[src/rtl/exec_sequencer.sv]
// Four-phase instruction sequencer: IDLE -> READ -> EXEC -> WB, one clock each.
// It drives an external register block through two read ports and one write port.
module exec_sequencer #(
    parameter int NUM_REGS = 14
) (
    input  logic        clock,
    input  logic        reset_n,
    input  logic        instr_valid,
    input  logic [15:0] instr,
    output logic        instr_ready,
    output logic [3:0]  read1_id,
    input  logic [7:0]  read1_value,
    output logic [3:0]  read2_id,
    input  logic [7:0]  read2_value,
    output logic [3:0]  write_id,
    output logic [7:0]  write_value,
    output logic        write_enable,
    output logic        busy,
    output logic        done,
    output logic        illegal,
    output logic        flag_zero,
    output logic        flag_carry
);

    typedef enum logic [1:0] {
        ST_IDLE,
        ST_READ,
        ST_EXEC,
        ST_WB
    } state_t;

    localparam logic [4:0] NUM_REGS_W = 5'(NUM_REGS);

    state_t      state, state_next;
    logic [15:0] instr_q;
    logic [7:0]  op_a, op_b;
    logic [7:0]  result_q;
    logic [7:0]  alu_result;
    logic        alu_carry;

    logic [3:0]  opcode, rd, rs1, rs2;
    logic        writes_op, rd_ok, commit, flag_op, illegal_op;

    assign opcode = instr_q[15:12];
    assign rd     = instr_q[11:8];
    assign rs1    = instr_q[7:4];
    assign rs2    = instr_q[3:0];

    assign writes_op  = (opcode >= 4'd1) && (opcode <= 4'd9);
    assign rd_ok      = ({1'b0, rd} < NUM_REGS_W);
    assign commit     = writes_op && rd_ok;
    // LDI and MOV write a register but leave the flags alone.
    assign flag_op    = commit && (opcode != 4'd6) && (opcode != 4'd7);
    assign illegal_op = (opcode >= 4'd10) || (writes_op && !rd_ok);

    // NOTE: sequential state uses non-blocking assignments so every register
    // samples the pre-edge values regardless of block ordering.
    always_ff @(posedge clock or negedge reset_n) begin
        if (!reset_n) begin
            state <= ST_IDLE;
        end else begin
            state <= state_next;
        end
    end

    always_ff @(posedge clock or negedge reset_n) begin
        if (!reset_n) begin
            instr_q    <= '0;
            op_a       <= '0;
            op_b       <= '0;
            result_q   <= '0;
            flag_zero  <= 1'b0;
            flag_carry <= 1'b0;
        end else begin
            if (state == ST_IDLE && instr_valid) begin
                instr_q <= instr;
            end
            if (state == ST_READ) begin
                op_a <= read1_value;
                op_b <= read2_value;
            end
            if (state == ST_EXEC) begin
                result_q <= alu_result;
                if (flag_op) begin
                    flag_zero  <= (alu_result == 8'h00);
                    flag_carry <= alu_carry;
                end
            end
        end
    end

    // NOTE: every always_comb output gets a default first, so no path infers a latch.
    always_comb begin
        alu_result = 8'h00;
        alu_carry  = 1'b0;
        unique case (opcode)
            4'd1: {alu_carry, alu_result} = {1'b0, op_a} + {1'b0, op_b};
            // Bit 8 of the 9-bit difference is the borrow (a < b).
            4'd2: {alu_carry, alu_result} = {1'b0, op_a} - {1'b0, op_b};
            4'd3: alu_result = op_a & op_b;
            4'd4: alu_result = op_a | op_b;
            4'd5: alu_result = op_a ^ op_b;
            4'd6: alu_result = instr_q[7:0];
            4'd7: alu_result = op_a;
            4'd8: {alu_carry, alu_result} = {op_a, 1'b0};
            4'd9: {alu_result, alu_carry} = {1'b0, op_a};
            default: begin
                alu_result = 8'h00;
                alu_carry  = 1'b0;
            end
        endcase
    end

    always_comb begin
        state_next   = state;
        instr_ready  = 1'b0;
        busy         = 1'b0;
        done         = 1'b0;
        illegal      = 1'b0;
        read1_id     = 4'd0;
        read2_id     = 4'd0;
        write_enable = 1'b0;
        write_id     = 4'd0;
        write_value  = 8'h00;
        unique case (state)
            ST_IDLE: begin
                instr_ready = 1'b1;
                if (instr_valid) begin
                    state_next = ST_READ;
                end
            end
            ST_READ: begin
                busy       = 1'b1;
                read1_id   = rs1;
                read2_id   = rs2;
                state_next = ST_EXEC;
            end
            ST_EXEC: begin
                busy       = 1'b1;
                read1_id   = rs1;
                read2_id   = rs2;
                state_next = ST_WB;
            end
            ST_WB: begin
                busy         = 1'b1;
                done         = 1'b1;
                illegal      = illegal_op;
                read1_id     = rs1;
                read2_id     = rs2;
                write_enable = commit;
                write_id     = commit ? rd : 4'd0;
                write_value  = commit ? result_q : 8'h00;
                state_next   = ST_IDLE;
            end
            default: state_next = ST_IDLE;
        endcase
    end

endmodule

[config.mk]
export PLATFORM = ihp-sg13g2
export DESIGN_NAME = exec_sequencer
export DESIGN_NICKNAME = d
export VERILOG_FILES = /design/src/rtl/exec_sequencer.sv
export SDC_FILE = /design/constraint.sdc
export NUM_CORES = 1
export LEC_CHECK = 0
export BUFFER_PORTS_ARGS = -buffer_cell sg13g2_buf_1
export CORE_MARGIN = 22
export CORE_UTILIZATION = 55
export CTS_CLUSTER_SIZE = 8
export DETAILED_ROUTE_END_ITERATION = 16
export PLACE_DENSITY = 0.8
export REMOVE_ABC_BUFFERS = 1
export SETUP_SLACK_MARGIN = 0.1
export SYNTH_ARGS = -nofsm -noshare
export SYNTH_HDL_FRONTEND = slang
export SYNTH_SLANG_ARGS = --single-unit
[constraint.sdc]
create_clock -name clock -period 3.1 [get_ports clock]
set_input_delay 0 -clock clock [delete_from_list [all_inputs] [get_ports clock]]
set_output_delay 0 -clock clock [all_outputs]
set_load 0.005 [all_outputs]
==> PnR_summary.wiki, run 1 <==
{| class="wikitable"
! Metric !! Value
|-
| CTS sink cnt || between 40 and 50
|-
| Worst setup EP type || register
|-
| Via count of the first global-routing pass || 3126
|-
| Global-route wire length before repair || 20500 um
|-
| Portion of total power attributed to combinational logic || 51.4%
|-
| Synthesis Warnings || 1
|-
| Placed Cells incl. Taps || about 470
|-
| CTS H-tree lvls || 3
|-
| Total power divided by cell area || roughly 470 nW/um^2
|-
| Arrival time worst endpoint || between 2 and 2.5 ns
|-
| Count of final setup violators || 0
|-
| Prevailing post-synth register cell || sg13g2_dfrbpq_1
|-
| Vias post-DR || 3234
|-
| Final worst path period need || 1.97 ns
|-
| Largest net degree at the start of global routing || 9
|-
| Net switching power || about 1.2 mW
|-
| CP Launch Point || op_a[0]
|-
| Run status || finished, final reports clean
|-
| Initial standard-cell utilization of the core || approximately 56%
|-
| Data required time of the worst path || 3.20 ns
|-
| Metal4 WL || a little over 800 um
|-
| Post-detailed-route count of antenna-violating nets || 0
|-
| Most area-hungry cell type in the Yosys netlist || sg13g2_dfrbpq_1
|-
| Part of the Yosys area used for sequential elements || 36.9%
|-
| Number of max-fanout violations in the final report || 0
|-
| Number of slew-limit violations in the final report || 0
|-
| Peak VDD IR || between 0.005 and 0.006 V
|-
| Switching share of power || 38.2%
|-
| Gr ovfl total || 0
|-
| P_leak || 266 nW
|-
| Kind of critical path || register to register
|-
| Relative contribution of the clock network to total power || 7.5%
|-
| Number of diodes || 0
|-
| Unique cell type count in the Yosys netlist || 31
|-
| R2R setup slack || 1.13 ns
|-
| Core ar. || between 10000 and 15000 sq um
|-
| Most common cell after layout, fill and taps aside || sg13g2_buf_1
|-
| Aggregate routed wire length || between 10000 and 15000 um
|-
| Total I/O pin count || 62
|-
| Clock Path Buffers || 2
|-
| Int Power || 1.97 mW
|-
| Die Area || approximately 22000 sq um
|-
| Final standard cell utilization of the core || between 60% and 70%
|-
| Detailed-route wire length per cell || approximately 25 um
|-
| Clock latency on the worst-skew pair || roughly 0.23 ns
|-
| Clock tree from TritonCTS || done
|-
| Cell row count || 27
|-
| Launch point of the worst reg-to-reg path || op_a[0]
|-
| Startpoint Class || register
|-
| Post-CTS setup-driven buffer insertion count || 0
|-
| Sequential Power Share || approximately 41%
|-
| Count of endpoints failing hold in the final timing report || 0
|-
| Drt pass-1 iters || 4
|-
| Post-detail-place hpwl || 9960 um
|-
| Total routing usage reported by global routing || under 10%
|-
| Via-to-Cell Ratio || around 6.3
|-
| Number of instances in the synthesized netlist || between 400 and 500
|-
| Tap Cells || 0
|-
| Clock Skew || about 0.008 ns
|-
| Routed wire length on Metal3 || ~5300 um
|-
| Syn_area_per_cell || around 14 sq um
|-
| Syn Std Cell Area || approximately 5800 sq um
|-
| Worst Reg-to-Reg Cells || 10
|-
| Nets || around 550
|-
| Minimum setup slack in the final design || ~1.1 ns
|-
| Layout-stage area growth over the synthesis result || 16.7%
|-
| Post-CTS clock slew at the launch and capture registers of the worst setup and hold paths || 0.05 ns
|-
| Routability-driven placement congestion ratio || roughly 0.56
|-
| Synth top area cells || sg13g2_dfrbpq_1 (37%), sg13g2_mux2_1 (9.0%), sg13g2_o21ai_1 (6.4%)
|-
| Unrepaired setup endpoints after global routing || no
|-
| Final instance count without filler cells || just over 500
|-
| Ratio of cells with drive above 1 in the final layout || 2.54%
|-
| Height of the chip || between 100 and 150 um
|-
| Max-cap violations || 0
|-
| Least-Margin Pin Slew || slightly below 0.4 ns
|-
| Share of the synthesized area in the top cell type || 36.9%
|-
| Worst max-slew margin expressed relative to the limit || between 80 and 90%
|-
| Endpoint of the worst register-to-register path || flag_zero
|-
| Commonest cells after routing, fill and taps aside || sg13g2_buf_1 (95), sg13g2_dfrbpq_1 (44), sg13g2_o21ai_1 (41)
|-
| Root cell of the clock tree || sg13g2_buf_4
|-
| Fin crit share || between 60% and 70%
|-
| Worst slack at placement || about 1.2 ns
|-
| Largest fanout on the critical path || 8
|-
| Post-route Metal2 wirelength || around 6800 um
|-
| Post-synthesis register bit count || 44
|-
| Width of the chip || about 150 um
|-
| Count of unresolved DRC violations after routing || 0
|-
| Setup TNS after final layout || 0 ns
|-
| CTS buffer count || 9
|-
| IO Port Bufs || 61
|-
| Timing-limited maximum frequency || approximately 510 MHz
|-
| Min-Delay Path Class || input pin to async pin
|-
| Detailed router's first-iteration violation count || between 200 and 300
|-
| Antenna violations before repair || 0
|}
[per-layer routing]
layer | vias up | part of all wire, % | track usage (%)
Metal1 | 1641 | - | -
Metal2 | 1430 | 52 | 22.6
Metal3 | 154 | 41 | 11.7
Metal4 | 9 | 6.3 | 0.130
Metal5 | - | 0.61 | 0.0665
[through the flow]
step | area, sq um | total power [mW] | hold slack, ns
after floorplan | 5430 | 2.41 | 0.0956
after global placement | 6120 | 2.84 | 0.156
after detailed placement | 6120 | 2.89 | 0.161
after CTS | 6810 | 3.16 | 0.0715
after global routing | 6810 | 3.40 | 0.0662
final | 6810 | 3.19 | 0.0804
[layout make-up]
class / instances / area, sq um
clock buffers: 9 / 131
repair buffers: 128 / 1230
clock inverters: 4 / 21.8
fillers: 554 / 3680
inverters: 15 / 81.6
multi-input cells: 312 / 3190
flip-flops and latches: 44 / 2160
[state kept, by name (all words and copies together) (netlist names)]
| signal | cells |
|---|---|
| flag_carry | 1 |
| op_b | 8 |
| state | 2 |
| flag_zero | 1 |
| instr_q | 16 |
| result_q | 8 |
| op_a | 8 |
[what timing repair did]
action | 4_1_cts | 5_1_grt
endpoints found under the setup margin | 0 | 0
resized for setup | 0 | 0
hold endpoints to repair | 33 | 0
hold buffers | 33 | 0
[power groups by stage]
stage                     combinational [mW]  sequential (mW)  clock [mW]
after floorplan                         1.08             1.33           0
after global placement                  1.54             1.30           0
after detailed placement                1.57             1.32           0
after CTS                               1.61             1.30       0.249
after global routing                    1.80             1.33       0.266
final                                   1.64             1.31       0.240
[cells by family after synthesis]
| logic type | count (synthesis) | synth area share, % |
|---|---|---|
| and+or+nand+nor | 176 | 26.1 |
| AOI/OAI and AO/OA | 98 | 17.2 |
| buffers and inverters | 49 | 8.40 |
| DFF | 44 | 36.9 |
| muxes | 31 | 9.70 |
| xor gates and xnor gates | 7 | 1.74 |
[synth_stat cells (2+ instances only)]
master,instances
sg13g2_a21o_1,8
sg13g2_a21oi_1,23
sg13g2_a221oi_1,9
sg13g2_a22oi_1,16
sg13g2_and2_1,21
sg13g2_and3_1,2
sg13g2_buf_1,17
sg13g2_buf_16,2
sg13g2_buf_2,6
sg13g2_buf_4,8
sg13g2_dfrbpq_1,44
sg13g2_inv_1,15
sg13g2_mux2_1,29
sg13g2_mux2_2,2
sg13g2_nand2_1,38
sg13g2_nand2b_1,15
sg13g2_nand3_1,6
sg13g2_nand3b_1,5
sg13g2_nand4_1,4
sg13g2_nor2_1,35
sg13g2_nor2b_1,25
sg13g2_nor3_1,12
sg13g2_nor4_1,4
sg13g2_o21ai_1,41
sg13g2_or2_1,5
sg13g2_or4_1,2
sg13g2_xnor2_1,7
[how the worst max path moves through the flow]
stage | to | slack [ns] | cells after the start
floorplan | flag_zero | 1.53 | 9
global placement | flag_zero | 1.30 | 10
detailed placement | flag_zero | 1.22 | 10
CTS | flag_zero | 1.20 | 10
global route | flag_zero | 0.99 | 10
finish | flag_zero | 1.13 | 10
[worst max-delay path, cell delays in order, from the launching register on]
cell             delay [ns]
sg13g2_dfrbpq_1        0.22
sg13g2_buf_1           0.18
sg13g2_nand3_1         0.14
sg13g2_a221oi_1        0.27
sg13g2_o21ai_1         0.24
sg13g2_o21ai_1         0.15
sg13g2_nand2_1         0.09
sg13g2_xnor2_1         0.10
sg13g2_a221oi_1        0.24
sg13g2_nand4_1         0.16
sg13g2_o21ai_1         0.06
Power figures use the tool's default switching activity.
==> run 2, diff against run 1 <==
- ABC_AREA: default -> 1
- CORE_UTILIZATION: 55 -> 51
- PLACE_DENSITY: 0.8 -> 0.79
- clock period: 3.1 -> 1.8 ns (I/O delays scaled with it)
==> run 2 against run 1 <==
Net effect: sequential cell count did not move; final area fell by 4.8%; maximum frequency rose by 25%; critical path depth rose by 4; register-to-register slack got worse by 0.91 ns; clock-buffer cell count did not move; synthesized area fell by 10%; sequential share of layout area rose by 1.7 points; highest routed layer unchanged.
==> PnR_summary.wiki, run 2 <==
{| class="wikitable"
! Metric !! Value
|-
| Run status || finished, final reports clean
|-
| Syn_area_per_cell || 13.7 sq um (-4.6%)
|-
| Clock Path Buffers || 2 (unchanged)
|-
| Cell row count || 26 (-3.7%)
|-
| Count of final setup violators || 0 (unchanged)
|-
| Tap Cells || 0 (unchanged)
|-
| Root cell of the clock tree || sg13g2_buf_4
|-
| Post-detailed-route count of antenna-violating nets || 0 (unchanged)
|-
| Kind of critical path || register to register
|-
| Total power divided by cell area || 767 nW/um^2 (+64%)
|-
| Post-detail-place hpwl || 8880 um (-11%)
|-
| Synthesis Warnings || 1 (unchanged)
|-
| Gr ovfl total || 0 (unchanged)
|-
| Post-synthesis register bit count || 44 (unchanged)
|-
| Detailed-route wire length per cell || 22.7 um (-11%)
|-
| Startpoint Class || register
|-
| Aggregate routed wire length || 11400 um (-12%)
|-
| Worst setup EP type || register
|-
| Ratio of cells with drive above 1 in the final layout || 13.5% (+11 points)
|-
| IO Port Bufs || 61 (unchanged)
|-
| CTS sink cnt || 44 (unchanged)
|-
| Least-Margin Pin Slew || 0.290 ns (-0.0952 ns)
|-
| Prevailing post-synth register cell || sg13g2_dfrbpq_1
|-
| Antenna violations before repair || 0 (unchanged)
|-
| Unrepaired setup endpoints after global routing || no
|-
| Final-layout worst hold slack || 0.0381 ns (-0.0424 ns)
|-
| Width of the chip || 145 um (-1.1%)
|-
| Via-to-Cell Ratio || 5.75 (-8.9%)
|-
| Largest net degree at the start of global routing || 9 (unchanged)
|-
| Detailed router's first-iteration violation count || 201 (-26%)
|-
| Drt pass-1 iters || 4 (unchanged)
|-
| Min-Delay Path Class || input pin to async pin
|-
| Worst max-slew margin expressed relative to the limit || 88.4% (+3.8 points)
|-
| Number of diodes || 0 (unchanged)
|-
| Total routing usage reported by global routing || 7.56% (-0.74 points)
|-
| Post-synth top cells || sg13g2_nand2_1 (50), sg13g2_dfrbpq_1 (44), sg13g2_inv_1 (41), sg13g2_nor2_1 (41), sg13g2_nand2_2 (33)
|-
| Max-cap violations || 0 (unchanged)
|-
| Post-CTS clock slew at the launch and capture registers of the worst setup and hold paths || 0.05 ns (about the same)
|-
| Part of the Yosys area used for sequential elements || 41.1% (+4.1 points)
|-
| Die Area || 21200 sq um (-2.1%)
|-
| Global-route wire length before repair || 18100 um (-12%)
|-
| Clock tree from TritonCTS || done
|-
| CTS buffer count || 9 (unchanged)
|-
| Final worst path period need || 1.58 ns (-0.391 ns)
|-
| Commonest cells after routing, fill and taps aside || sg13g2_buf_1 (83), sg13g2_nand2_1 (49), sg13g2_inv_1 (45)
|-
| Register with the most flip-flops || instr_q
|-
| Clock Skew || 0.00487 ns (-0.00327 ns)
|-
| Nets || 535 (-1.8%)
|-
| Layout-stage area growth over the synthesis result || 23.4%
|-
| Number of slew-limit violations in the final report || 0 (unchanged)
|-
| Most frequent cell after synthesis || sg13g2_nand2_1
|-
| Flip-flop count of the largest register, all copies and words added || 16 (unchanged)
|-
| Count of endpoints failing hold in the final timing report || 0 (unchanged)
|-
| Share of the synthesized area in the top cell type || 41.1% (+4.1 points)
|-
| P_leak || 258 nW (-3.2%)
|-
| Setup TNS after final layout || 0 ns (unchanged)
|-
| Peak VDD IR || 0.00696 V (+25%)
|-
| Height of the chip || 145 um (-1.1%)
|-
| Largest fanout on the critical path || 7 (-1)
|-
| Number of instances in the synthesized netlist || 382 (-5.7%)
|-
| Overall power || 4.97 mW (+56%)
|-
| Total I/O pin count || 62 (unchanged)
|-
| Routability-driven placement congestion ratio || 0.511 (-8.9%)
|-
| Unique cell type count in the Yosys netlist || 27 (-13%)
|-
| CTS H-tree lvls || 3 (unchanged)
|-
| Fin crit share || 87.7% (+24 points)
|-
| Data required time of the worst path || 1.92 ns (-1.28 ns)
|-
| Most area-hungry cell type in the Yosys netlist || sg13g2_dfrbpq_1
|-
| Vias post-DR || 2888 (-11%)
|-
| Timing-limited maximum frequency || 633 MHz (+25%)
|-
| Clock latency on the worst-skew pair || 0.23 ns (about the same)
|-
| Arrival time worst endpoint || 1.69 ns (-0.38 ns)
|-
| Syn Std Cell Area || 5250 sq um (-10%)
|-
| Most common cell after layout, fill and taps aside || sg13g2_buf_1
|-
| Number of max-fanout violations in the final report || 0 (unchanged)
|-
| Core ar. || 9950 sq um (-5.1%)
|-
| Initial standard-cell utilization of the core || 52.7% (-2.9 points)
|-
| Via count of the first global-routing pass || 2909 (-6.9%)
|-
| Synth top area cells || sg13g2_dfrbpq_1 (41%), sg13g2_nand2_1 (6.9%), sg13g2_nand2_2 (6.8%)
|-
| Count of unresolved DRC violations after routing || 0 (unchanged)
|}
## run 2: cell types whose count changed in the layout (fill, tap and decap cells not counted), moves of 13 or more
cell            previous run  this run
sg13g2_nand2_2             1        34
sg13g2_mux2_1             29        16
sg13g2_o21ai_1            41        17
sg13g2_nand3_1             6        32
sg13g2_inv_1              19        45
sg13g2_and2_1             21         0
## run 2: worst paths after layout
| path | cells past startpoint | endpoint | start | slack, ns |
|---|---|---|---|---|
| max | 14 | flag_zero | op_a[1] | 0.22 |
| min | 1 | op_a[0] | reset_n | 0.04 |
| max reg2reg | 14 | flag_zero | op_a[1] | 0.22 |
| min reg2reg | 2 | flag_carry | flag_carry | 0.30 |
| max in group asynchronous | 3 | op_a[7] | reset_n | 1.20 |
| min in group clock | 2 | flag_carry | flag_carry | 0.30 |
## run 2: per-layer routing
metal / wire length (um) / track usage [%] / vias up
Metal5: 70 / 0 / -
Metal4: 732 / 0.349 / 6
Metal3: 4720 / 11.5 / 105
Metal2: 5850 / 19.4 / 1253
Metal1: - / - / 1524
## run 2: critical path: stages, from the launching register on
cell and delay, ns:
sg13g2_dfrbpq_1 0.25, sg13g2_xnor2_1 0.19, sg13g2_nand2_2 0.10, sg13g2_nand2_2 0.05
sg13g2_nand2_2 0.07, sg13g2_nand3_1 0.05, sg13g2_nand4_1 0.12, sg13g2_nor2b_1 0.12
sg13g2_nor2b_1 0.13, sg13g2_nand2_1 0.08, sg13g2_nor2_1 0.08, sg13g2_nand2b_1 0.09
sg13g2_nor2_2 0.07, sg13g2_nand2_2 0.06, sg13g2_nand2_2 0.03
## run 2: cells by family (layout without fill, tap and decap cells)
family                    count (synthesis)  count (layout)  synth area share (%)
and+or+nand+nor                         201             201                  34.4
AOI/OAI and AO/OA                        58              58                  10.7
buffers and inverters                    58             178                  6.84
xor gates and xnor gates                  5               5                  1.38
muxes                                    16              16                  5.53
DFF                                      44              44                  41.1
## run 2: metrics by stage
stage | worst slack, ns | instance area (sq um) | utilization (%) | instances
after floorplan | 0.452 | 5170 | - | 372
after global placement | 0.234 | 5760 | 57.8 | 453
after detailed placement | 0.214 | 5760 | 57.8 | 453
after CTS | 0.190 | 6450 | 64.8 | 499
after global routing | 0.109 | 6480 | 65.1 | 502
final | 0.221 | 6480 | 65.1 | 502
## run 2: report_power, final
group | internal [mW] | switching, mW
combinational | 0.959 | 1.33
clock | 0.190 | 0.221
sequential | 1.96 | 0.313
total | 3.11 | 1.86
## run 2: area by class of cell
| cell class | instances | area [sq um] |
|---|---|---|
| clock buffers | 9 | 131 |
| clock inverters | 4 | 21.8 |
| fillers | 517 | 3470 |
| inverters | 48 | 278 |
| multi-input cells | 280 | 2740 |
| flip-flops and latches | 44 | 2160 |
| repair buffers | 117 | 1150 |
## run 2: repair_timing
| item | 4_1_cts | 5_1_grt |
|---|---|---|
| hold buffers | 33 | 0 |
| resized for setup | 0 | 5 |
| endpoints found under the setup margin | 0 | 1 |
| setup buffers | 0 | 3 |
| endpoints found under the hold margin | 33 | 0 |
==> run 3, diff against run 2 <==
- ABC_AREA: 1 -> 0
- CORE_UTILIZATION: 51 -> 52
==> run 3 against run 2 <==
Net effect: first-iteration DRC count shrank 6.0%; setup slack lost 0.011 ns; global-route usage is 0.46 points higher; combinational power grew 31%; core utilization hardly changed; largest power group unchanged; highest routed layer unchanged.
==> PnR_summary.wiki, run 3 (synthesized netlist as in run 1, its figures left out) <==
{| class="wikitable"
! Metric !! Value
|-
| Detailed router's first-iteration violation count || 189 (-6.0%)
|-
| Net switching power || 2.19 mW (+18%)
|-
| Largest net degree at the start of global routing || 9 (unchanged)
|-
| Min-Delay Path Class || input pin to register
|-
| Post-CTS clock slew at the launch and capture registers of the worst setup and hold paths || 0.05 ns (about the same)
|-
| R2R setup slack || 0.21 ns (about the same)
|-
| Worst Reg-to-Reg Cells || 10 (-4)
|-
| Clock latency on the worst-skew pair || 0.24 ns (about the same)
|-
| Die Area || 22500 sq um (+6.3%)
|-
| Register with the most flip-flops || instr_q
|-
| Fillers || 556 (+7.5%)
|-
| Detailed-route wire length per cell || 25.0 um (+10%)
|-
| Height of the chip || 150 um (+3.1%)
|-
| Post-DP Area || 6190 sq um (+7.5%)
|-
| Worst slack at placement || 0.111 ns (-0.103 ns)
|-
| Startpoint Class || register
|-
| Clock tree from TritonCTS || done
|-
| Most common cell after layout, fill and taps aside || sg13g2_buf_1
|-
| Final-layout worst hold slack || 0.280 ns (+0.242 ns)
|-
| Clock Skew || 0.00831 ns (+0.00344 ns)
|-
| Final worst path period need || 1.59 ns (+0.0108 ns)
|-
| Sequential Power Share || 40.0% (-5.7 points)
|-
| Via count of the first global-routing pass || 3141 (+8.0%)
|-
| CTS H-tree lvls || 3 (unchanged)
|-
| Worst setup EP type || register
|-
| Total I/O pin count || 62 (unchanged)
|-
| Total routing usage reported by global routing || 8.02% (+0.46 points)
|-
| Number of diodes || 0 (unchanged)
|-
| Core ar. || 10800 sq um (+8.3%)
|-
| Root cell of the clock tree || sg13g2_buf_4
|-
| Portion of total power attributed to combinational logic || 52.5% (+6.5 points)
|-
| Clock Path Buffers || 2 (unchanged)
|-
| Antenna violations before repair || 0 (unchanged)
|-
| Endpoint of the worst register-to-register path || flag_zero
|-
| P_leak || 276 nW (+7.0%)
|-
| Count of unresolved DRC violations after routing || 0 (unchanged)
|-
| Arrival time worst endpoint || 1.69 ns (about the same)
|-
| Ratio of cells with drive above 1 in the final layout || 5.85% (-7.7 points)
|-
| Max-cap violations || 0 (unchanged)
|-
| Minimum setup slack in the final design || 0.211 ns (-0.0108 ns)
|-
| Routability-driven placement congestion ratio || 0.521 (+1.9%)
|-
| Fin crit share || 88.3% (+0.60 points)
|-
| Multi-input logic area || 3220 sq um (+18%)
|-
| Least-Margin Pin Slew || 0.515 ns (+0.226 ns)
|-
| Seq. cell area || 2160 sq um (+0.17%)
|-
| Gr ovfl total || 0 (unchanged)
|-
| Total power divided by cell area || 815 nW/um^2 (+6.2%)
|-
| Kind of critical path || register to register
|-
| Endpoint with the worst hold slack || op_b[3]
|-
| Tap Cells || 0 (unchanged)
|-
| Layout-stage area growth over the synthesis result || 20.2%
|-
| Timing-limited maximum frequency || 629 MHz (-0.68%)
|-
| Final instance count without filler cells || 530 (+5.6%)
|-
| Count of endpoints failing hold in the final timing report || 0 (unchanged)
|-
| Area of all placed cells without fillers || 7020 sq um (+8.3%)
|-
| IO Port Bufs || 61 (unchanged)
|-
| Aggregate routed wire length || 13300 um (+17%)
|-
| Int Power || 3.52 mW (+13%)
|-
| Data required time of the worst path || 1.90 ns (-0.02 ns)
|-
| Cell row count || 27 (+3.8%)
|-
| Launch point of the worst reg-to-reg path || op_a[2]
|-
| Relative contribution of the clock network to total power || 7.5% (-0.8 points)
|-
| Run status || finished, final reports clean
|-
| Placed Cells incl. Taps || 475 (+4.9%)
|-
| Width of the chip || 150 um (+3.1%)
|-
| Peak VDD IR || 0.0135 V (+94%)
|-
| Flip-flop count of the largest register, all copies and words added || 16 (unchanged)
|-
| Switching share of power || 38.4% (+0.90 points)
|-
| Via-to-Cell Ratio || 6.30 (+9.4%)
|-
| Global-route wire length before repair || 20300 um (+12%)
|-
| Post-detail-place hpwl || 10100 um (+13%)
|-
| CTS sink cnt || 44 (unchanged)
|-
| CTS buffer count || 9 (unchanged)
|-
| Hold Path Depth || 4
|-
| Setup TNS after final layout || 0 ns (unchanged)
|-
| Unrepaired setup endpoints after global routing || yes
|-
| Number of slew-limit violations in the final report || 0 (unchanged)
|-
| Worst max-slew margin expressed relative to the limit || 79.5% (-9.0 points)
|-
| Drt pass-1 iters || 5 (+1)
|-
| Commonest cells after routing, fill and taps aside || sg13g2_buf_1 (105), sg13g2_o21ai_1 (41), sg13g2_dfrbpq_1 (39)
|-
| Largest fanout on the critical path || 8 (+1)
|-
| Post-detailed-route count of antenna-violating nets || 0 (unchanged)
|-
| Nets || 563 (+5.2%)
|-
| Number of max-fanout violations in the final report || 0 (unchanged)
|-
| Vias post-DR || 3337 (+16%)
|-
| Count of final setup violators || 0 (unchanged)
|-
| Initial standard-cell utilization of the core || 54.1% (+1.4 points)
|-
| Worst Min Path Start || read2_value[3]
|}
## run 3: changes by cell type in the layout (fill, tap and decap cells not counted), moves of 9 or more
cell / before / now
sg13g2_and2_1: 0 / 21
sg13g2_o21ai_1: 17 / 41
sg13g2_nand2_2: 34 / 1
sg13g2_inv_1: 45 / 19
sg13g2_nand2b_1: 6 / 15
sg13g2_buf_1: 83 / 105
sg13g2_nor3_1: 2 / 12
sg13g2_mux2_1: 16 / 29
sg13g2_nand3_1: 32 / 6
sg13g2_nand2_1: 49 / 38
## run 3: how the worst max path moves through the flow
stage            start         to  slack, ns  cells after the start
5_1_grt        op_a[1]  flag_zero       0.07                     10
4_1_cts        op_a[0]  flag_zero       0.10                      9
6_report       op_a[2]  flag_zero       0.21                     10
2_1_floorplan  op_a[0]  flag_zero       0.23                      9
3_3_place_gp   op_a[0]  flag_zero       0.17                      9
3_5_place_dp   op_a[0]  flag_zero       0.11                     10
## run 3: critical path, stage by stage, from the launching register on
cell and delay, ns:
sg13g2_dfrbpq_2 0.23, sg13g2_a21oi_1 0.09, sg13g2_a221oi_1 0.22, sg13g2_o21ai_1 0.12
sg13g2_buf_4 0.11, sg13g2_o21ai_1 0.08, sg13g2_nand2_1 0.08, sg13g2_xnor2_1 0.10
sg13g2_a221oi_1 0.21, sg13g2_nand4_1 0.15, sg13g2_o21ai_1 0.06
## run 3: final cells by class
| cell class | instances | share of cell area, % |
|---|---|---|
| Sequential cell | 44 | 30.9 |
| Multi-Input combinational cell | 312 | 45.9 |
| Clock buffer | 9 | 1.86 |
| Clock inverter | 4 | 0.310 |
| Timing Repair Buffer | 146 | 19.9 |
| Inverter | 15 | 1.16 |
## run 3: per-stage QoR
stage	util (%)	total power, mW
after global placement	57.4	4.94
final	65.1	5.72
after floorplan	-	4.15
after CTS	64.1	5.52
after detailed placement	57.4	5.03
after global routing	65.1	6.08
## run 3: power by group through the flow
stage	clock network, mW	registers [mW]	logic [mW]
after detailed placement	0	2.27	2.75
after floorplan	0	2.30	1.85
after global routing	0.474	2.32	3.28
after CTS	0.437	2.26	2.82
final	0.429	2.28	3.00
after global placement	0	2.26	2.68
## run 3: what timing repair did
| action | in CTS | in global routing |
|---|---|---|
| endpoints found under the hold margin | 34 | 0 |
| gates resized for setup | 1 | 15 |
| pin swaps | 2 | 11 |
| hold buffers | 34 | 0 |
| setup buffers | 1 | 7 |
| setup endpoints to repair | 1 | 3 |
## run 3: per-layer routing
layer   up-vias  wire [um]  track usage, %
Metal3      186       5440            12.0
Metal2     1467       6790            20.8
Metal5        -         78               0
Metal4        9        965           0.462
Metal1     1675          -               -
